<file path="src/rtl/cook_if.sv">
// Keypad/front-end to cook sequencer bus: control pulses, entry fields and status.
// start/stop are single-cycle pulses sampled on clk; door_open is a level; no ready path.
interface cook_if #(
  parameter int MIN_W = 7,
  parameter int PW    = 3
);
  logic             start;
  logic             stop;
  logic             door_open;
  logic [MIN_W-1:0] time_min;
  logic [5:0]       time_sec;
  logic [PW-1:0]    power_level;
  logic             cooking;
  logic             mag_control;
  logic             buzzer;
  logic [MIN_W-1:0] remaining_min;
  logic [5:0]       remaining_sec;
  logic [1:0]       state;

  modport master (
    output start, stop, door_open, time_min, time_sec, power_level,
    input  cooking, mag_control, buzzer, remaining_min, remaining_sec, state
  );

  modport slave (
    input  start, stop, door_open, time_min, time_sec, power_level,
    output cooking, mag_control, buzzer, remaining_min, remaining_sec, state
  );
endinterface

</file>
<file path="src/rtl/cook_sequencer.sv">
// Minutes:seconds cook timer with power-level duty window, +30 s, pause/cancel,
// door interlock on the magnetron and a timed end-of-cook buzzer.
module cook_sequencer #(
  parameter int CLK_PER_SEC = 1_000_000,
  parameter int MIN_W       = 7,
  parameter int MAX_MIN     = 99,
  parameter int PW          = 3,
  parameter int BUZZ_SEC    = 3
) (
  input  logic  clk,
  input  logic  rst,
  cook_if.slave bus
);
  localparam int PMAX  = (1 << PW) - 1;
  localparam int PRE_W = $clog2(CLK_PER_SEC);
  localparam int BZ_W  = $clog2(BUZZ_SEC + 1);

  typedef enum logic [1:0] {
    ST_IDLE    = 2'd0,
    ST_COOKING = 2'd1,
    ST_PAUSED  = 2'd2,
    ST_DONE    = 2'd3
  } state_e;

  state_e           state_q;
  logic [MIN_W-1:0] rem_min_q;
  logic [5:0]       rem_sec_q;
  logic [PRE_W-1:0] presc_q;
  logic [PW-1:0]    win_q;
  logic [BZ_W-1:0]  buzz_q;

  logic             tick;
  logic [MIN_W-1:0] entry_min, base_min, rem_min_d;
  logic [5:0]       entry_sec, base_sec, rem_sec_d;
  logic [6:0]       sec_plus;
  logic [PW-1:0]    win_d;
  logic             entry_zero;

  always_comb begin
    tick       = (presc_q == PRE_W'(CLK_PER_SEC - 1));
    entry_min  = (bus.time_min > MIN_W'(MAX_MIN)) ? MIN_W'(MAX_MIN) : bus.time_min;
    entry_sec  = (bus.time_sec > 6'd59) ? 6'd59 : bus.time_sec;
    entry_zero = (entry_min == '0) && (entry_sec == '0);
    // Countdown first, then any +30 s lands on top of the decremented value.
    base_min = rem_min_q;
    base_sec = rem_sec_q;
    if (tick) begin
      if (rem_sec_q == 6'd0) begin
        base_min = rem_min_q - 1'b1;
        base_sec = 6'd59;
      end else begin
        base_sec = rem_sec_q - 1'b1;
      end
    end
    sec_plus  = {1'b0, base_sec} + 7'd30;
    rem_min_d = base_min;
    rem_sec_d = base_sec;
    if (bus.start) begin
      if (sec_plus < 7'd60) begin
        rem_sec_d = sec_plus[5:0];
      end else if (base_min == MIN_W'(MAX_MIN)) begin
        rem_sec_d = 6'd59;
      end else begin
        rem_min_d = base_min + 1'b1;
        rem_sec_d = 6'(sec_plus - 7'd60);
      end
    end
    win_d = win_q;
    if (tick) win_d = (win_q == PW'(PMAX - 1)) ? '0 : win_q + 1'b1;
  end

  always_ff @(posedge clk) begin
    if (rst) begin
      state_q   <= ST_IDLE;
      rem_min_q <= '0;
      rem_sec_q <= '0;
      presc_q   <= '0;
      win_q     <= '0;
      buzz_q    <= '0;
    end else begin
      case (state_q)
        ST_IDLE: begin
          if (bus.start && !bus.stop && !bus.door_open && !entry_zero) begin
            state_q   <= ST_COOKING;
            rem_min_q <= entry_min;
            rem_sec_q <= entry_sec;
            presc_q   <= '0;
            win_q     <= '0;
          end
        end
        ST_COOKING: begin
          if (bus.stop || bus.door_open) begin
            state_q <= ST_PAUSED;
          end else begin
            presc_q   <= tick ? '0 : presc_q + 1'b1;
            win_q     <= win_d;
            rem_min_q <= rem_min_d;
            rem_sec_q <= rem_sec_d;
            if (rem_min_d == '0 && rem_sec_d == '0) state_q <= ST_DONE;
          end
        end
        ST_PAUSED: begin
          if (bus.stop) begin
            state_q   <= ST_IDLE;
            rem_min_q <= '0;
            rem_sec_q <= '0;
            presc_q   <= '0;
            win_q     <= '0;
          end else if (bus.start && !bus.door_open) begin
            state_q <= ST_COOKING;
          end
        end
        ST_DONE: begin
          if (bus.stop || bus.start || bus.door_open) begin
            state_q <= ST_IDLE;
            presc_q <= '0;
            buzz_q  <= '0;
          end else begin
            presc_q <= tick ? '0 : presc_q + 1'b1;
            if (tick) begin
              if (buzz_q == BZ_W'(BUZZ_SEC - 1)) begin
                state_q <= ST_IDLE;
                buzz_q  <= '0;
              end else begin
                buzz_q <= buzz_q + 1'b1;
              end
            end
          end
        end
        default: state_q <= ST_IDLE;
      endcase
    end
  end

  // Door gating is combinational so the magnetron drops in the cycle the door opens.
  assign bus.mag_control   = (state_q == ST_COOKING) && (win_q < bus.power_level) && !bus.door_open;
  assign bus.cooking       = (state_q == ST_COOKING);
  assign bus.buzzer        = (state_q == ST_DONE);
  assign bus.remaining_min = rem_min_q;
  assign bus.remaining_sec = rem_sec_q;
  assign bus.state         = state_q;
endmodule

</file>
<file path="src/flat_wrapper.sv">
// flat-port wrapper written by rule: the top's interface ports become plain ports
module cook_sequencer_flat 
#(
  parameter int CLK_PER_SEC = 1_000_000,
  parameter int MIN_W       = 7,
  parameter int MAX_MIN     = 99,
  parameter int PW          = 3,
  parameter int BUZZ_SEC    = 3
)
  (clk, rst, bus_start, bus_stop, bus_door_open, bus_time_min, bus_time_sec, bus_power_level, bus_cooking, bus_mag_control, bus_buzzer, bus_remaining_min, bus_remaining_sec, bus_state);
  cook_if #(.MIN_W(MIN_W), .PW(PW)) bus_i ();
  input  logic clk;
  input  logic rst;
  input wire logic [$bits(bus_i.start)-1:0] bus_start;
  input wire logic [$bits(bus_i.stop)-1:0] bus_stop;
  input wire logic [$bits(bus_i.door_open)-1:0] bus_door_open;
  input wire logic [$bits(bus_i.time_min)-1:0] bus_time_min;
  input wire logic [$bits(bus_i.time_sec)-1:0] bus_time_sec;
  input wire logic [$bits(bus_i.power_level)-1:0] bus_power_level;
  output wire logic [$bits(bus_i.cooking)-1:0] bus_cooking;
  output wire logic [$bits(bus_i.mag_control)-1:0] bus_mag_control;
  output wire logic [$bits(bus_i.buzzer)-1:0] bus_buzzer;
  output wire logic [$bits(bus_i.remaining_min)-1:0] bus_remaining_min;
  output wire logic [$bits(bus_i.remaining_sec)-1:0] bus_remaining_sec;
  output wire logic [$bits(bus_i.state)-1:0] bus_state;
  assign bus_i.start = bus_start;
  assign bus_i.stop = bus_stop;
  assign bus_i.door_open = bus_door_open;
  assign bus_i.time_min = bus_time_min;
  assign bus_i.time_sec = bus_time_sec;
  assign bus_i.power_level = bus_power_level;
  assign bus_cooking = bus_i.cooking;
  assign bus_mag_control = bus_i.mag_control;
  assign bus_buzzer = bus_i.buzzer;
  assign bus_remaining_min = bus_i.remaining_min;
  assign bus_remaining_sec = bus_i.remaining_sec;
  assign bus_state = bus_i.state;
  cook_sequencer #(.CLK_PER_SEC(CLK_PER_SEC), .MIN_W(MIN_W), .MAX_MIN(MAX_MIN), .PW(PW), .BUZZ_SEC(BUZZ_SEC)) u_core (.clk(clk), .rst(rst), .bus(bus_i));
endmodule
</file>
<file path="config.mk">
export PLATFORM = ihp-sg13g2
export DESIGN_NAME = cook_sequencer_flat
export DESIGN_NICKNAME = d
export VERILOG_FILES = /design/src/rtl/cook_if.sv /design/src/rtl/cook_sequencer.sv /design/src/flat_wrapper.sv
export SDC_FILE = /design/constraint.sdc
export NUM_CORES = 1
export LEC_CHECK = 0
export BUFFER_PORTS_ARGS = -buffer_cell sg13g2_buf_2
export CORE_MARGIN = 20
export CORE_UTILIZATION = 42
export CTS_CLUSTER_DIAMETER = 120
export DETAILED_ROUTE_END_ITERATION = 8
export GPL_ROUTABILITY_DRIVEN = 0
export PLACE_DENSITY_LB_ADDON = 0.25
export SYNTH_ARGS = -nofsm -noshare
export SYNTH_HDL_FRONTEND = slang
export SYNTH_SLANG_ARGS = --single-unit
</file>
<file path="constraint.sdc">
create_clock -name clk -period 5.68 [get_ports clk]
set_input_delay 0.568 -clock clk [delete_from_list [all_inputs] [get_ports clk]]
set_output_delay 0.568 -clock clk [all_outputs]
set_load 0.02 [all_outputs]
</file>
<file path="ihp-sg13g2_excerpts/config.mk">
# From ihp-sg13g2/config.mk (excerpt)
# A value set with ?= is a default, which the design's own settings replace.
export DONT_USE_CELLS += \
sg13g2_lgcp_1 \
sg13g2_sighold \
sg13g2_slgcp_1 \
sg13g2_dfrbp_2
export IO_PLACER_V ?= Metal2
export IO_PLACER_H ?= Metal3
export CORE_MARGIN ?= 17.5
export PLACE_DENSITY ?= 0.65
export MIN_ROUTING_LAYER    ?= Metal2
export MAX_ROUTING_LAYER    ?= Metal5
</file>
<file path="ihp-sg13g2_excerpts/tech.lef">
# From ihp-sg13g2/lef/sg13g2_tech.lef (excerpt)
LAYER Metal1
  TYPE ROUTING ;
  DIRECTION HORIZONTAL ;
  PITCH 0.42 ;
  WIDTH 0.16 ;
END Metal1
LAYER Metal2
  TYPE ROUTING ;
  DIRECTION VERTICAL ;
  PITCH 0.48 ;
  WIDTH 0.20 ;
END Metal2
LAYER Metal3
  TYPE ROUTING ;
  DIRECTION HORIZONTAL ;
  PITCH 0.42 ;
  WIDTH 0.20 ;
END Metal3
LAYER Metal4
  TYPE ROUTING ;
  DIRECTION VERTICAL ;
  PITCH 0.48 ;
  WIDTH 0.20 ;
END Metal4
LAYER Metal5
  TYPE ROUTING ;
  DIRECTION HORIZONTAL ;
  PITCH 0.42 ;
  WIDTH 0.20 ;
END Metal5
# From ihp-sg13g2/lef/sg13g2_stdcell.lef (excerpt)
SITE CoreSite
  CLASS CORE ;
  SIZE 0.48 BY 3.78 ;
END CoreSite
</file>
<file path="ihp-sg13g2_excerpts/setRC.tcl">
# From ihp-sg13g2/setRC.tcl (excerpt)
# Resistance in kohm and capacitance in pF, per um of wire. Final timing uses extracted values instead.
set_layer_rc -layer Metal2 -resistance 2.53519E-03 -capacitance 1.69121E-04
set_layer_rc -layer Metal3 -resistance 1.54329E-03 -capacitance 1.82832E-04
set_layer_rc -layer Metal4 -resistance 6.31424E-04 -capacitance 1.66454E-04
set_layer_rc -layer Metal5 -resistance 6.84051E-04 -capacitance 8.57431E-05
set_wire_rc -signal -resistance 2.07259E-03 -capacitance 1.73072E-04
set_wire_rc -clock -resistance 2.48603E-03 -capacitance 1.44812E-04
</file>
<file path="ihp-sg13g2_excerpts/cells.lib">
/* Excerpt of the cell library that the flow read, with its values unchanged. It holds, for a
   selection of cell families, the type with the most total area after synthesis (run 1). It also
   covers part of the worst setup path after synthesis (run 1). Some of that path's arcs have their
   delay table, in full. Where several tables fit an arc's edges, the slowest sets its delay; tables
   that set no delay on this path are left out. Further tables are examples, with their first few
   index points only. Other cells, attributes and tables are omitted. */
/* ihp-sg13g2/lib/sg13g2_stdcell_typ_1p20V_25C.lib */
library (sg13g2_stdcell_typ_1p20V_25C) {
  delay_model : table_lookup;
  capacitive_load_unit (1,pf);
  leakage_power_unit : "1pW";
  time_unit : "1ns";
  voltage_unit : "1V";
  nom_temperature : 25;
  nom_voltage : 1.2;
  operating_conditions (sg13g2_stdcell_typ_1p20V_25C) {
    process : 1;
    temperature : 25;
    voltage : 1.2;
  }
  lu_table_template (TIMING_DELAY_7x7ds1) {
    variable_1 : input_net_transition;
    variable_2 : total_output_net_capacitance;
  }
  power_lut_template (passive_POWER_7x1ds1) {
    variable_1 : input_transition_time;
  }
  cell (sg13g2_a21o_1) {
    area : 12.7008;
    pin (X) {
      direction : "output";
      function : "((A1*A2)+B1)";
      timing () {
        related_pin : "A1";
        timing_sense : positive_unate;
        timing_type : combinational;
        when : "!B1";
        cell_rise (TIMING_DELAY_7x7ds1) {
          index_1 ("0.0186, 0.0966, 0.174, 0.3294, 0.6408, 1.263, 2.5074");
          index_2 ("0.001, 0.0234, 0.039, 0.0648, 0.108, 0.18, 0.3");
          values ( \
            "0.0807687, 0.15146, 0.195473, 0.267231, 0.386899, 0.586296, 0.918436", \
            "0.116643, 0.187459, 0.231451, 0.303439, 0.423359, 0.623019, 0.954578", \
            "0.142067, 0.214006, 0.258032, 0.330026, 0.450148, 0.649615, 0.981533", \
            "0.179515, 0.252822, 0.297045, 0.368987, 0.488854, 0.688005, 1.02054", \
            "0.23237, 0.310828, 0.354629, 0.426105, 0.545922, 0.745166, 1.07728", \
            "0.304206, 0.395567, 0.439475, 0.510596, 0.629839, 0.829268, 1.1608", \
            "0.396364, 0.507762, 0.554141, 0.625639, 0.74573, 0.944857, 1.27636" \
          );
        }
      }
    }
    pin (A1) {
      direction : "input";
      capacitance : 0.00271758;
      rise_capacitance : 0.00270998;
      fall_capacitance : 0.00272519;
    }
    pin (A2) {
      direction : "input";
      capacitance : 0.00280734;
      rise_capacitance : 0.00285139;
      fall_capacitance : 0.00276328;
    }
    pin (B1) {
      direction : "input";
      capacitance : 0.00263163;
      rise_capacitance : 0.00269596;
      fall_capacitance : 0.00256731;
    }
  }
  cell (sg13g2_a21oi_1) {
    area : 9.072;
    cell_leakage_power : 114.477;
    pin (Y) {
      direction : "output";
      function : "!((A1*A2)+B1)";
    }
    pin (A1) {
      direction : "input";
      capacitance : 0.00301392;
      rise_capacitance : 0.00298592;
      fall_capacitance : 0.00304192;
    }
    pin (A2) {
      direction : "input";
      capacitance : 0.00304949;
      rise_capacitance : 0.00309582;
      fall_capacitance : 0.00300316;
    }
    pin (B1) {
      direction : "input";
      capacitance : 0.00287829;
      rise_capacitance : 0.0029488;
      fall_capacitance : 0.00280779;
    }
  }
  cell (sg13g2_dfrbpq_1) {
    area : 48.9888;
    cell_leakage_power : 510.516;
    pin (Q) {
      direction : "output";
      function : "IQ";
    }
    pin (CLK) {
      direction : "input";
      capacitance : 0.00276968;
      rise_capacitance : 0.00296935;
      fall_capacitance : 0.00253673;
      internal_power () {
        rise_power (passive_POWER_7x1ds1) {
          index_1 ("0.0186, 0.0966, 0.174");
          values ( \
            "0.0110468, 0.0106605, 0.0106869" \
          );
        }
      }
    }
    pin (D) {
      direction : "input";
      capacitance : 0.00141962;
      rise_capacitance : 0.00140953;
      fall_capacitance : 0.00142972;
    }
    pin (RESET_B) {
      direction : "input";
      capacitance : 0.00508666;
      rise_capacitance : 0.00509659;
      fall_capacitance : 0.00507838;
    }
    ff (IQ,IQN) {
      clear : "RESET_B'";
      clocked_on : "CLK";
      next_state : "D";
    }
  }
  cell (sg13g2_nor2_1) {
    area : 7.2576;
    cell_leakage_power : 82.9235;
    pin (Y) {
      direction : "output";
      function : "!(A+B)";
    }
    pin (A) {
      direction : "input";
      capacitance : 0.00304068;
      rise_capacitance : 0.00301218;
      fall_capacitance : 0.00306918;
    }
    pin (B) {
      direction : "input";
      capacitance : 0.00291906;
      rise_capacitance : 0.00299277;
      fall_capacitance : 0.00284534;
    }
  }
  cell (sg13g2_nor2b_2) {
    area : 12.7008;
    pin (Y) {
      direction : "output";
      function : "!(A+!B_N)";
      timing () {
        related_pin : "B_N";
        timing_sense : positive_unate;
        timing_type : combinational;
        cell_rise (TIMING_DELAY_7x7ds1) {
          index_1 ("0.0186, 0.0966, 0.174, 0.3294, 0.6408, 1.263, 2.5074");
          index_2 ("0.001, 0.0468, 0.078, 0.1296, 0.216, 0.36, 0.6");
          values ( \
            "0.0785573, 0.213982, 0.30378, 0.452294, 0.700361, 1.11411, 1.80351", \
            "0.116584, 0.252127, 0.34221, 0.490906, 0.739416, 1.15316, 1.84362", \
            "0.14183, 0.278166, 0.368214, 0.51686, 0.765546, 1.17908, 1.86885", \
            "0.178896, 0.316831, 0.406917, 0.555457, 0.803968, 1.21797, 1.90772", \
            "0.230183, 0.372619, 0.462722, 0.611102, 0.859727, 1.27363, 1.96328", \
            "0.299348, 0.451771, 0.541562, 0.690273, 0.938432, 1.35275, 2.04218", \
            "0.39223, 0.563752, 0.653312, 0.801278, 1.05065, 1.46385, 2.15312" \
          );
        }
      }
    }
    pin (A) {
      direction : "input";
      capacitance : 0.00567165;
      rise_capacitance : 0.00582798;
      fall_capacitance : 0.00551533;
    }
    pin (B_N) {
      direction : "input";
      capacitance : 0.00268047;
      rise_capacitance : 0.00272502;
      fall_capacitance : 0.00263592;
    }
  }
  cell (sg13g2_o21ai_1) {
    area : 9.072;
    cell_leakage_power : 126.64;
    pin (Y) {
      direction : "output";
      function : "!((A1+A2)*B1)";
    }
    pin (A1) {
      direction : "input";
      capacitance : 0.00337155;
      rise_capacitance : 0.00346418;
      fall_capacitance : 0.00327892;
    }
    pin (A2) {
      direction : "input";
      capacitance : 0.0033406;
      rise_capacitance : 0.00352754;
      fall_capacitance : 0.00315366;
    }
    pin (B1) {
      direction : "input";
      capacitance : 0.00320963;
      rise_capacitance : 0.00329962;
      fall_capacitance : 0.00311964;
    }
  }
  cell (sg13g2_or4_1) {
    area : 14.5152;
    pin (X) {
      direction : "output";
      function : "(A+B+C+D)";
      timing () {
        related_pin : "A";
        timing_sense : positive_unate;
        timing_type : combinational;
        cell_fall (TIMING_DELAY_7x7ds1) {
          index_1 ("0.0186, 0.0966, 0.174, 0.3294, 0.6408, 1.263, 2.5074");
          index_2 ("0.001, 0.0234, 0.039, 0.0648, 0.108, 0.18, 0.3");
          values ( \
            "0.186325, 0.273292, 0.314355, 0.376627, 0.47518, 0.635858, 0.90263", \
            "0.21251, 0.299456, 0.341238, 0.403, 0.501472, 0.662333, 0.928837", \
            "0.231399, 0.318971, 0.360401, 0.422785, 0.520952, 0.681753, 0.948369", \
            "0.259576, 0.349301, 0.391453, 0.454151, 0.552887, 0.713769, 0.980452", \
            "0.297874, 0.392412, 0.436033, 0.500334, 0.599201, 0.760749, 1.0277", \
            "0.342544, 0.448359, 0.494647, 0.560988, 0.661532, 0.823234, 1.09098", \
            "0.390952, 0.517973, 0.570618, 0.642783, 0.748923, 0.912335, 1.18113" \
          );
        }
      }
    }
    pin (A) {
      direction : "input";
      capacitance : 0.00258785;
      rise_capacitance : 0.00260102;
      fall_capacitance : 0.00257468;
    }
    pin (B) {
      direction : "input";
      capacitance : 0.00249715;
      rise_capacitance : 0.00253225;
      fall_capacitance : 0.00246206;
    }
    pin (C) {
      direction : "input";
      capacitance : 0.00246439;
      rise_capacitance : 0.00251537;
      fall_capacitance : 0.00241342;
    }
    pin (D) {
      direction : "input";
      capacitance : 0.00238229;
      rise_capacitance : 0.00248657;
      fall_capacitance : 0.00227801;
    }
  }
}
</file>
---- The excerpt's cells in the synthesized netlist (run 1) ----
cells by type
  cell                           count  total area (um^2)
  dfrbpq_1                       40     1,959.6
  a21oi_1                        50     453.6
  nor2_1                         62     450.0
  o21ai_1                        46     417.3
  a21o_1                         13     165.1
  or4_1                          8      116.1
  nor2b_2                        3      38.1
  types not in the excerpt (35)  288    3,076.8
  all cells                      510    6,676.6

---- Cell delays on the worst setup path before layout (run 1) ----
Ideal clock, no wire load.
start of the path
  kind .................................... register to register
  clock arrival at the launching flip-flop .. 0.0000 ns
arc by arc
  cell      arc     transitions  input slew (ns)  fanout  output load (pF)  cell delay (ns)
  dfrbpq_1  CLK->Q  rise->rise   0.0000           6       0.0175            0.1952
  nor2b_2   B_N->Y  rise->rise   0.0803           2       0.0062            0.1242
  nand4_1   C->Y    rise->fall   0.0495           4       0.0142            0.1949
  nor4_2    B->Y    fall->rise   0.1903           3       0.0154            0.2396
  mux2_2    S->X    rise->fall   0.2020           1       0.0084            0.2329
  buf_8     A->X    fall->fall   0.0449           8       0.0287            0.0854
  a21oi_2   A2->Y   fall->rise   0.0271           2       0.0062            0.0693
  a21oi_1   A2->Y   rise->fall   0.0593           2       0.0057            0.0796
  or4_1     A->X    fall->fall   0.0571           1       0.0056            0.2173
  nor4_2    C->Y    fall->rise   0.0506           1       0.0027            0.1115
  a21o_1    A1->X   rise->rise   0.0896           1       0.0014            0.1147
end of the path
  arrival time ............................ 1.6646 ns
  data required time ...................... 5.5631 ns
  path slack .............................. 3.8985 ns

==> results.py, run 1 <==
metrics = {
    "run_status": {
        "run_status": "complete, no violations",
    },
    "drt": {
        "first_iter_violations": 296,
        "route.detailed.wl_per_inst_um": 25.1,
        "detailedRoute.firstPassIterationCount": 5,
        "vias": 3794,
        "final_antenna_net_count": 0,
        "drt-vias-per-instance": 6.47,
        "drc": 0,
        "routed_wire_length_um": 14700,
    },
    "setup_path": {
        "cp-start-kind": "flip-flop",
        "criticalPathCategory": "flip-flop to flip-flop",
        "worstPathArrival_ps": 2540,
        "cp.required_ps": 5790,
        "endpoint_kind": "flip-flop",
        "maximum_fanout_along_the_worst_path": 8,
    },
    "cts": {
        "cts-htree-levels": 3,
        "cts.root.buffer_cell": "sg13g2_buf_4",
        "postCtsSetupRepairBufs": 0,
        "cts_tree": "built",
        "clkSinkCount": 40,
        "cts_inserted_buffers": 9,
        "post_cts_resized": 0,
        "postCtsHoldBufs": 0,
        "clock_tree_buf_depth": 2,
        "clk_pin_slew_ps": 40,
        "clock_latency_ps": 230,
    },
    "synth": {
        "synth_cells": 510,
        "synth_top_cells_by_area": "sg13g2_dfrbpq_1, sg13g2_a21oi_1, sg13g2_nor2_1, sg13g2_o21ai_1, sg13g2_nand2_1",
        "synth_top_flop_cell": "sg13g2_dfrbpq_1",
        "synth.cells.most_frequent": "sg13g2_nor2_1, sg13g2_a21oi_1, sg13g2_o21ai_1",
        "ys.warnings.count": 1,
        "synth_seq_area_share_pct": 29.3,
        "syn-cell-area_sq_mm": 0.00668,
        "post-synth-top-count-cell": "sg13g2_nor2_1",
        "synth.top_cell.area_share_pct": 29.3,
        "ys_seq_elements": 40,
        "post_synth.cell_area_avg_sq_um": 13.1,
        "post-synth-top-area-cell": "sg13g2_dfrbpq_1",
        "netlist-cell-type-count": 42,
    },
    "grt": {
        "number_of_antenna_violations_at_the_first_check_in_global_routing": 0,
        "grt.overflow.total": 0,
        "grt_start_max_net_pins": 9,
        "grt.total_usage_pct": 7.18,
        "via_count_of_the_first_global_routing_pass": 3637,
        "grt_pass1_wl_um": 23200,
    },
    "timing": {
        "max-slew-margin-rel_pct": 82.8,
        "holdWs_ps": 314,
        "final.setup_skew_ps": 7.84,
        "slew_violations": 0,
        "post-route-period-util_pct": 42.8,
        "finalSetupViolations": 0,
        "unrepaired_setup_endpoints_after_global_routing": "no",
        "peak_freq_mhz": 412,
        "max_fanout_violation_count": 0,
        "tightest_slew_ps": 431,
        "totalNegativeSetupSlack_ps": 0,
        "hold_violations": 0,
        "final_period_minus_worst_setup_slack_ps": 2430,
    },
    "floorplanning": {
        "dieWidth_um": 166,
        "design.core.area_sq_mm": 0.0152,
        "floorplan.tapcells": 0,
        "initial_core_util_pct": 43.9,
        "pin_count": 39,
        "rows": 32,
        "die_y_um": 166,
        "design.die.area_sq_mm": 0.0276,
    },
    "power_and_ir_drop": {
        "max_vdd_drop_mv": 0.736,
        "report.power.total_uw": 667,
        "p_leak_uw": 0.521,
        "power_density_mw_per_mm2": 93.6,
    },
    "hold_path": {
        "timing.hold.worst.class": "flip-flop to flip-flop",
    },
    "place": {
        "post-place-cells": 577,
        "io_buffers": 38,
        "dp_hpwl_um": 12000,
    },
    "finish": {
        "layout.nets": 609,
        "syn2layout_area_growth_pct": 6.79,
        "antennaDiodeCount": 0,
        "postLayoutCoreUtil_pct": 46.9,
        "fillCellCount": 972,
        "drive_gt1_share_pct": 12.1,
        "finish.cell_count_without_fillers": 586,
    },
    "job": {
        "maxCapViolCount": 0,
    },
}
cell families after synthesis:
family,count (synthesis),share of synthesized area (%)
other,1,0.109
AO/OA/AOI/OAI,135,20.6
AND/OR/NAND/NOR,236,33.2
flip-flops,40,29.3
multiplexers,9,2.50
XOR/XNOR,17,3.70
buffers and inverters,72,10.5
registers in the layout, summed over array words and instances (netlist names):
name                      count
u_core.presc_q               20
u_core.bus.remaining_min      7
u_core.bus.remaining_sec      6
u_core.win_q                  3
u_core.bus.state              2
u_core.buzz_q                 2
path summary, 6_finish.rpt:
path | startpoint | cells after the start | slack (ps) | end
worst max-delay path | u_core.presc_q[14]$_SDFFE_PP0P_ | 9 | 3250 | u_core.bus.state[1]$_SDFFE_PP0P_
worst min-delay path | u_core.presc_q[5]$_SDFFE_PP0P_ | 2 | 310 | u_core.presc_q[5]$_SDFFE_PP0P_
worst max register to register | u_core.presc_q[14]$_SDFFE_PP0P_ | 9 | 3250 | u_core.bus.state[1]$_SDFFE_PP0P_
worst min register to register | u_core.presc_q[5]$_SDFFE_PP0P_ | 2 | 310 | u_core.presc_q[5]$_SDFFE_PP0P_
per-stage QoR:
| stage | setup slack [ps] | area (sq um) |
|---|---|---|
| after floorplan | 3900 | 6960 |
| after global placement | 3330 | 7000 |
| after detailed placement | 3300 | 7000 |
| after CTS | 3280 | 7130 |
| after global routing | 3080 | 7130 |
| final | 3250 | 7130 |
layer usage:
layer	track usage [%]	routed length (um)	part of all wire, %
Metal2	17.6	7230	49
Metal3	11.7	6670	45
Metal4	0.0650	755	5.1
Metal5	0	77	0.52
layout by cell type (no fill, tap or decap), types with 7 or more instances in the layout:
cell type and instances:
sg13g2_dfrbpq_1 40, sg13g2_a221oi_1 13, sg13g2_a22oi_1 10, sg13g2_o21ai_1 46
sg13g2_nor4_1 7, sg13g2_nor3_1 18, sg13g2_a21oi_1 50, sg13g2_nor4_2 7
sg13g2_nand2_1 44, sg13g2_inv_1 29, sg13g2_buf_1 32, sg13g2_nand2b_1 10
sg13g2_or2_1 7, sg13g2_and2_1 9, sg13g2_nor2b_1 7, sg13g2_xnor2_1 10
sg13g2_a21o_1 13, sg13g2_buf_4 9, sg13g2_nand4_1 13, sg13g2_tiehi 40
sg13g2_mux2_1 7, sg13g2_xor2_1 7, sg13g2_buf_2 38, sg13g2_or4_1 8
sg13g2_nand3_1 20, sg13g2_nor2_1 62
worst max-delay path, cell delays in order, from the launching register on:
cell and delay, ps:
sg13g2_dfrbpq_1 250, sg13g2_nor2b_2 150, sg13g2_nand4_1 370, sg13g2_or4_1 360, sg13g2_a22oi_1 380, sg13g2_a21oi_2 160, sg13g2_or3_1 180, sg13g2_a221oi_1 180
sg13g2_and4_1 190, sg13g2_a21o_1 100
power breakdown:
| part | total [uW] | internal (uW) | switching (uW) |
|---|---|---|---|
| combinational | 145 | 50.7 | 94.2 |
| clock | 121 | 58.1 | 62.7 |
| sequential | 401 | 393 | 8.70 |
layout make-up:
cell class	instances	area (sq um)	area share (%)
timing repair buffer	70	577	8.09
multi-input combinational	397	4010	56.2
sequential	40	1960	27.5
clock buffer	9	131	1.83
inverter	30	165	2.32
tie	40	290	4.07
(Power assumes the default switching activity.)
==> inputs of run 2 (changes only) <==
- ABC_AREA: unset -> 1
- clock period: 5.68 -> 2.2 ns (I/O delays scaled with it)
==> results.py, run 2 <==
metrics = {
    "finish": {
        "layout.cells.most_common_list": "sg13g2_buf_1, sg13g2_nand2_1, sg13g2_inv_1, sg13g2_nor2_1, sg13g2_buf_2",
        "layout.nets": 700,
        "syn2layout_area_growth_pct": 30.0,
        "largest_reg_flops": 20,
        "max_flop_register": "u_core.presc_q",
        "antennaDiodeCount": 0,
        "layout_commonest_cell": "sg13g2_buf_1",
        "drive_gt1_share_pct": 25.0,
    },
    "cts": {
        "cts_inserted_buffers": 9,
        "cts-htree-levels": 3,
        "cts_tree": "built",
        "clock_tree_buf_depth": 2,
        "clk_pin_slew_ps": 50,
        "clkSinkCount": 40,
        "clock_latency_ps": 220,
        "cts.root.buffer_cell": "sg13g2_buf_4",
    },
    "power_and_ir_drop": {
        "report.power.total_uw": 3240,
        "clk_pwr_share_pct": 10.0,
        "max_vdd_drop_mv": 5.31,
        "power_density_mw_per_mm2": 430,
        "p_sw_uw": 1300,
        "pwr-share-comb_pct": 52.4,
        "p_sw_share_pct": 40.2,
        "p_seq_share_pct": 37.6,
        "p_int_uw": 1940,
        "p_leak_uw": 0.383,
    },
    "hold_path": {
        "hold_path_depth": 2,
        "hold_path_startpoint": "rst",
        "timing.hold.worst.class": "input pin to flip-flop",
        "worst_case_hold_path_end_point": "u_core.buzz_q[0]$_SDFFE_PP0P_",
    },
    "floorplanning": {
        "design.die.area_sq_mm": 0.0248,
        "design.core.area_sq_mm": 0.0133,
        "floorplan.tapcells": 0,
        "pin_count": 39,
        "rows": 30,
        "dieWidth_um": 157,
        "die_y_um": 157,
        "initial_core_util_pct": 43.6,
    },
    "setup_path": {
        "cp_slowest_stage_delay_ps": 210,
        "timing.critical_path.slowest_stage_cell": "sg13g2_dfrbpq_2",
        "endpoint_kind": "flip-flop",
        "worstPathArrival_ps": 2370,
        "worst_r2r_startpoint": "u_core.presc_q[11]$_SDFFE_PP0P_",
        "maximum_fanout_along_the_worst_path": 4,
        "cpMostUsedCell": "sg13g2_buf_1",
        "worstRegToRegCells": 28,
        "reg2reg_setup_slack_ps": -70,
        "critical_path.reg2reg.endpoint": "u_core.bus.state[1]$_SDFFE_PP0P_",
        "cp-start-kind": "flip-flop",
        "cp.required_ps": 2300,
        "criticalPathCategory": "flip-flop to flip-flop",
    },
    "run_status": {
        "run_status": "finished with violations",
        "violated_checks": "negative setup slack",
    },
    "synth": {
        "ys.warnings.count": 1,
        "synth_top_cells_by_area": "sg13g2_dfrbpq_1, sg13g2_nand2_1, sg13g2_nor2_1, sg13g2_inv_1, sg13g2_a21oi_1",
        "synth_mux_area_share_pct": 0,
        "synth.cells.most_frequent": "sg13g2_nand2_1, sg13g2_inv_1, sg13g2_nor2_1",
        "synthXorXnorAreaFrac_pct": 1.25,
        "dominant_combinational_cell_family_by_area_after_synthesis": "simple AND/OR/NAND/NOR gates",
        "post-synth-top-count-cell": "sg13g2_nand2_1",
        "synth_seq_area_share_pct": 33.8,
        "synth.top_cell.area_share_pct": 33.8,
        "compound_cell_area_share_of_the_yosys_netlist_pct": 12.7,
        "post-synth-top-area-cell": "sg13g2_dfrbpq_1",
        "synth_simple_gate_area_share_pct": 42.7,
        "post_synth.cell_area_avg_sq_um": 11.8,
        "netlist-cell-type-count": 31,
        "synth_top_flop_cell": "sg13g2_dfrbpq_1",
        "ys_seq_elements": 40,
        "synth_cells": 489,
        "syn-cell-area_sq_mm": 0.00579,
    },
    "timing": {
        "peak_freq_mhz": 440,
        "max-slew-margin-rel_pct": 84.0,
        "final.setup_skew_ps": 12.7,
        "finalSetupViolations": 4,
        "hold_violations": 0,
        "slew_violations": 0,
        "post-route-period-util_pct": 103,
        "tightest_slew_ps": 402,
        "postLayoutSetupSlackWorst_ps": -72.4,
        "unrepaired_setup_endpoints_after_global_routing": "yes",
        "max_fanout_violation_count": 0,
        "final_period_minus_worst_setup_slack_ps": 2270,
    },
    "grt": {
        "grt.overflow.total": 0,
        "number_of_antenna_violations_at_the_first_check_in_global_routing": 0,
        "grt_pass1_wl_um": 22400,
        "grt_start_max_net_pins": 9,
        "via_count_of_the_first_global_routing_pass": 3770,
        "grt.total_usage_pct": 7.84,
    },
    "drt": {
        "detail_route.wirelength.metal2_um": 7030,
        "dr.max_layer_used": "Metal4",
        "detailedRoute.firstPassIterationCount": 4,
        "route.detailed.wl_per_inst_um": 20.6,
        "drc": 0,
        "drt-vias-per-instance": 5.48,
        "routed_wire_length_um": 14000,
        "final_antenna_net_count": 0,
        "vias": 3713,
        "dr_wl_metal4_um": 712,
        "first_iter_violations": 200,
        "dr_wl_metal3_um": 6220,
    },
    "job": {
        "maxCapViolCount": 0,
    },
    "place": {
        "post-place-ws_ps": -131,
        "io_buffers": 38,
        "dp_hpwl_um": 10400,
    },
}
[run 2: per-stage QoR]
| stage | std cells | area [sq um] | utilization [%] | hold WS [ps] | setup TNS [ps] |
|---|---|---|---|---|---|
| floorplan | 528 | 6070 | - | 270 | 0 |
| global placement | 602 | 6640 | 50.0 | 284 | -145 |
| detailed placement | 602 | 6640 | 50.0 | 284 | -232 |
| CTS | 666 | 7310 | 55.0 | 191 | -56.0 |
| global route | 677 | 7530 | 56.7 | 199 | -1820 |
| finish | 677 | 7530 | 56.7 | 197 | -149 |
[run 2: worst max path at each step]
stage                               startpoint                                to  slack, ps  cells past startpoint
2_1_floorplan  u_core.presc_q[17]$_SDFFE_PP0P_  u_core.bus.state[1]$_SDFFE_PP0P_        140                     22
3_3_place_gp    u_core.presc_q[8]$_SDFFE_PP0P_  u_core.bus.state[0]$_SDFFE_PP0P_       -110                     23
4_1_cts        u_core.presc_q[19]$_SDFFE_PP0P_  u_core.bus.state[0]$_SDFFE_PP0P_        -40                     24
6_report       u_core.presc_q[11]$_SDFFE_PP0P_  u_core.bus.state[1]$_SDFFE_PP0P_        -70                     28
3_5_place_dp   u_core.presc_q[19]$_SDFFE_PP0P_  u_core.bus.state[0]$_SDFFE_PP0P_       -130                     23
5_1_grt         u_core.presc_q[9]$_SDFFE_PP0P_  u_core.bus.state[0]$_SDFFE_PP0P_       -260                     25
[run 2: area by class of cell]
cell class | count | area [sq um]
clock buffers | 9 | 131
fillers | 805 | 5750
inverters | 73 | 434
tie cells | 40 | 290
flip-flops and latches | 40 | 1970
repair buffers | 151 | 1210
multi-input cells | 364 | 3490
[run 2: worst max-delay path, delay by kind of cell, from the launching register on]
kind,cells,cell delay (ps)
DFF,1,210
and+or+nand+nor,16,1150
AOI/OAI and AO/OA,1,50
buffers and inverters,11,740
[run 2: power by group through the flow]
stage          Combinational, uW  Sequential, uW  Clock [uW]
5_1_grt                     1890            1230         361
4_1_cts                     1530            1220         337
3_5_place_dp                1390            1230           0
2_1_floorplan                950            1260           0
6_report                    1700            1220         323
3_3_place_gp                1370            1230           0
[run 2: logic make-up (layout without fill, tap and decap cells)]
family,count (synthesis),after routing
compound gates,71,71
xor+xnor,5,5
flops,40,40
simple gates,288,288
other cells,1,40
buf+inv,84,233
[run 2: what timing repair did]
action                                  4_1_cts  5_1_grt
resized for setup                            35       37
hold endpoints to repair                      0        0
hold buffers                                  0        0
endpoints found under the setup margin        3       20
setup buffers                                55       20
pin swaps                                    37       50
[run 2: layer usage]
layer / up-vias / GRT usage [%]
Metal3: 98 / 12.6
Metal4: 0 / 0.637
Metal5: - / 0
Metal2: 1638 / 18.9
Metal1: 1977 / -
==> inputs of run 3 (changes only) <==
- CELL_PAD_IN_SITES_DETAIL_PLACEMENT: unset -> 0
- CELL_PAD_IN_SITES_GLOBAL_PLACEMENT: unset -> 1
- CORE_UTILIZATION: 42 -> 41
==> results.py, run 3 (synthesis gave the netlist of run 2 again) <==
metrics = {
    "setup_path": {
        "maximum_fanout_along_the_worst_path": 6,
        "cp.required_ps": 2290,
        "worstRegToRegCells": 21,
        "worstPathArrival_ps": 2340,
        "reg2reg_setup_slack_ps": -60,
        "worst_r2r_startpoint": "u_core.presc_q[17]$_SDFFE_PP0P_",
        "endpoint_kind": "flip-flop",
        "critical_path.startpoint": "u_core.presc_q[17]$_SDFFE_PP0P_",
        "cp-start-kind": "flip-flop",
        "criticalPathCategory": "flip-flop to flip-flop",
    },
    "finish": {
        "syn2layout_area_growth_pct": 27.6,
        "max_flop_register": "u_core.presc_q",
        "layout.nets": 695,
        "fillCellCount": 846,
        "largest_reg_flops": 20,
        "postLayoutCoreUtil_pct": 55.0,
        "postLayoutCellArea_sq_mm": 0.00739,
        "antennaDiodeCount": 0,
        "layout.cells.most_common_list": "sg13g2_buf_1, sg13g2_nand2_1, sg13g2_inv_1, sg13g2_nor2_1, sg13g2_buf_2",
        "drive_gt1_share_pct": 20.5,
        "layout_commonest_cell": "sg13g2_buf_1",
    },
    "run_status": {
        "run_status": "finished with violations",
        "violated_checks": "negative setup slack",
    },
    "timing": {
        "tightest_slew_ps": 252,
        "hold_violations": 0,
        "final_period_minus_worst_setup_slack_ps": 2260,
        "max-slew-margin-rel_pct": 89.9,
        "unrepaired_setup_endpoints_after_global_routing": "yes",
        "max_fanout_violation_count": 0,
        "postLayoutSetupSlackWorst_ps": -55.9,
        "peak_freq_mhz": 443,
        "post-route-period-util_pct": 103,
        "totalNegativeSetupSlack_ps": -180,
        "slew_violations": 0,
        "final.setup_skew_ps": 8.66,
        "finalSetupViolations": 4,
    },
    "floorplanning": {
        "floorplan.tapcells": 0,
        "pin_count": 39,
        "design.core.area_sq_mm": 0.0134,
        "dieWidth_um": 159,
        "design.die.area_sq_mm": 0.0252,
        "initial_core_util_pct": 43.1,
        "die_y_um": 159,
        "rows": 30,
    },
    "cts": {
        "cts-htree-levels": 3,
        "cts_inserted_buffers": 9,
        "cts.root.buffer_cell": "sg13g2_buf_4",
        "cts_tree": "built",
        "clock_tree_buf_depth": 2,
        "clock_latency_ps": 230,
        "clkSinkCount": 40,
        "clk_pin_slew_ps": 40,
    },
    "power_and_ir_drop": {
        "p_leak_uw": 0.396,
        "max_vdd_drop_mv": 11.1,
        "power_density_mw_per_mm2": 433,
        "report.power.total_uw": 3200,
    },
    "hold_path": {
        "hold_path_depth": 2,
        "timing.hold.worst.class": "input pin to flip-flop",
        "hold_path_startpoint": "rst",
    },
    "job": {
        "maxCapViolCount": 0,
    },
    "place": {
        "post-place-ws_ps": -31.2,
        "dp_hpwl_um": 11200,
        "io_buffers": 38,
        "placement.cell_area_sq_mm": 0.00696,
    },
    "grt": {
        "grt.total_usage_pct": 7.51,
        "grt.overflow.total": 0,
        "via_count_of_the_first_global_routing_pass": 3803,
        "grt_start_max_net_pins": 9,
        "number_of_antenna_violations_at_the_first_check_in_global_routing": 0,
        "grt_pass1_wl_um": 22300,
    },
    "drt": {
        "routed_wire_length_um": 13800,
        "vias": 3674,
        "route.detailed.wl_per_inst_um": 20.6,
        "detailedRoute.firstPassIterationCount": 4,
        "dr_wl_metal4_um": 537,
        "detail_route.wirelength.metal2_um": 6780,
        "drt-vias-per-instance": 5.47,
        "dr_wl_metal3_um": 6520,
        "final_antenna_net_count": 0,
        "first_iter_violations": 248,
        "drc": 0,
    },
}
-- run 3: cell types whose count changed in the layout (fill, tap and decap cells not counted), sizes merged --
| cell | previous run | this run |
|---|---|---|
| buf | 160 | 155 |
-- run 3: per-stage QoR --
stage,hold WS (ps),instances
2_1_floorplan,270,528
3_3_place_gp,284,643
3_5_place_dp,288,643
4_1_cts,149,663
5_1_grt,142,672
6_report,160,672
-- run 3: power breakdown --
group	total, uW	switching (uW)	internal, uW
Clock	320	170	150
Combinational	1660	1030	630
Sequential	1220	78.5	1140
-- run 3: cell type report --
class / count / area [sq um] / area share, %
Clock buffer: 9 / 131 / 1.77
Timing Repair Buffer: 146 / 1160 / 15.7
Sequential cell: 40 / 1960 / 26.5
Inverter: 73 / 425 / 5.75
Tie cell: 40 / 290 / 3.93
Multi-Input combinational cell: 364 / 3420 / 46.3
-- run 3: path summary, 6_finish.rpt --
check / end
hold / removal: u_core.win_q[1]$_SDFFE_PP0P_
setup reg to reg: u_core.bus.remaining_min[5]$_SDFFE_PP0P_
setup / recovery: u_core.bus.remaining_min[5]$_SDFFE_PP0P_
hold reg to reg: u_core.buzz_q[1]$_SDFFE_PP0P_
-- run 3: repair_timing --
item                                    CTS  global route
setup buffers                            11             9
gates resized for setup                   9            31
pin swaps                                11            24
hold buffers                              0             0
endpoints found under the setup margin    5            16
-- run 3: layer usage --
metal   share of wire, %  up-vias  global-route usage, %
Metal5                 0        -                      0
Metal1                 -     1960                      -
Metal4               3.9        0                  0.214
Metal2                49     1631                   17.4
Metal3                47       83                   12.9
-- run 3: critical path: stages (launching register included) --
cell	delay (ps)
sg13g2_dfrbpq_1	190
sg13g2_buf_1	110
sg13g2_nand2_1	100
sg13g2_nor3_1	100
sg13g2_nand3_1	130
sg13g2_nor3_2	120
sg13g2_nand4_1	160
sg13g2_nand2_1	80
sg13g2_nand2_1	70
sg13g2_nand2_2	40
sg13g2_nand3_1	120
sg13g2_nand2_2	100
sg13g2_nand3_1	130
sg13g2_nor2_2	90
sg13g2_buf_2	90
sg13g2_nand3_1	60
sg13g2_nand2_1	50
sg13g2_nand2_2	70
sg13g2_inv_2	50
sg13g2_buf_1	70
sg13g2_nand2_1	50
sg13g2_a221oi_1	140
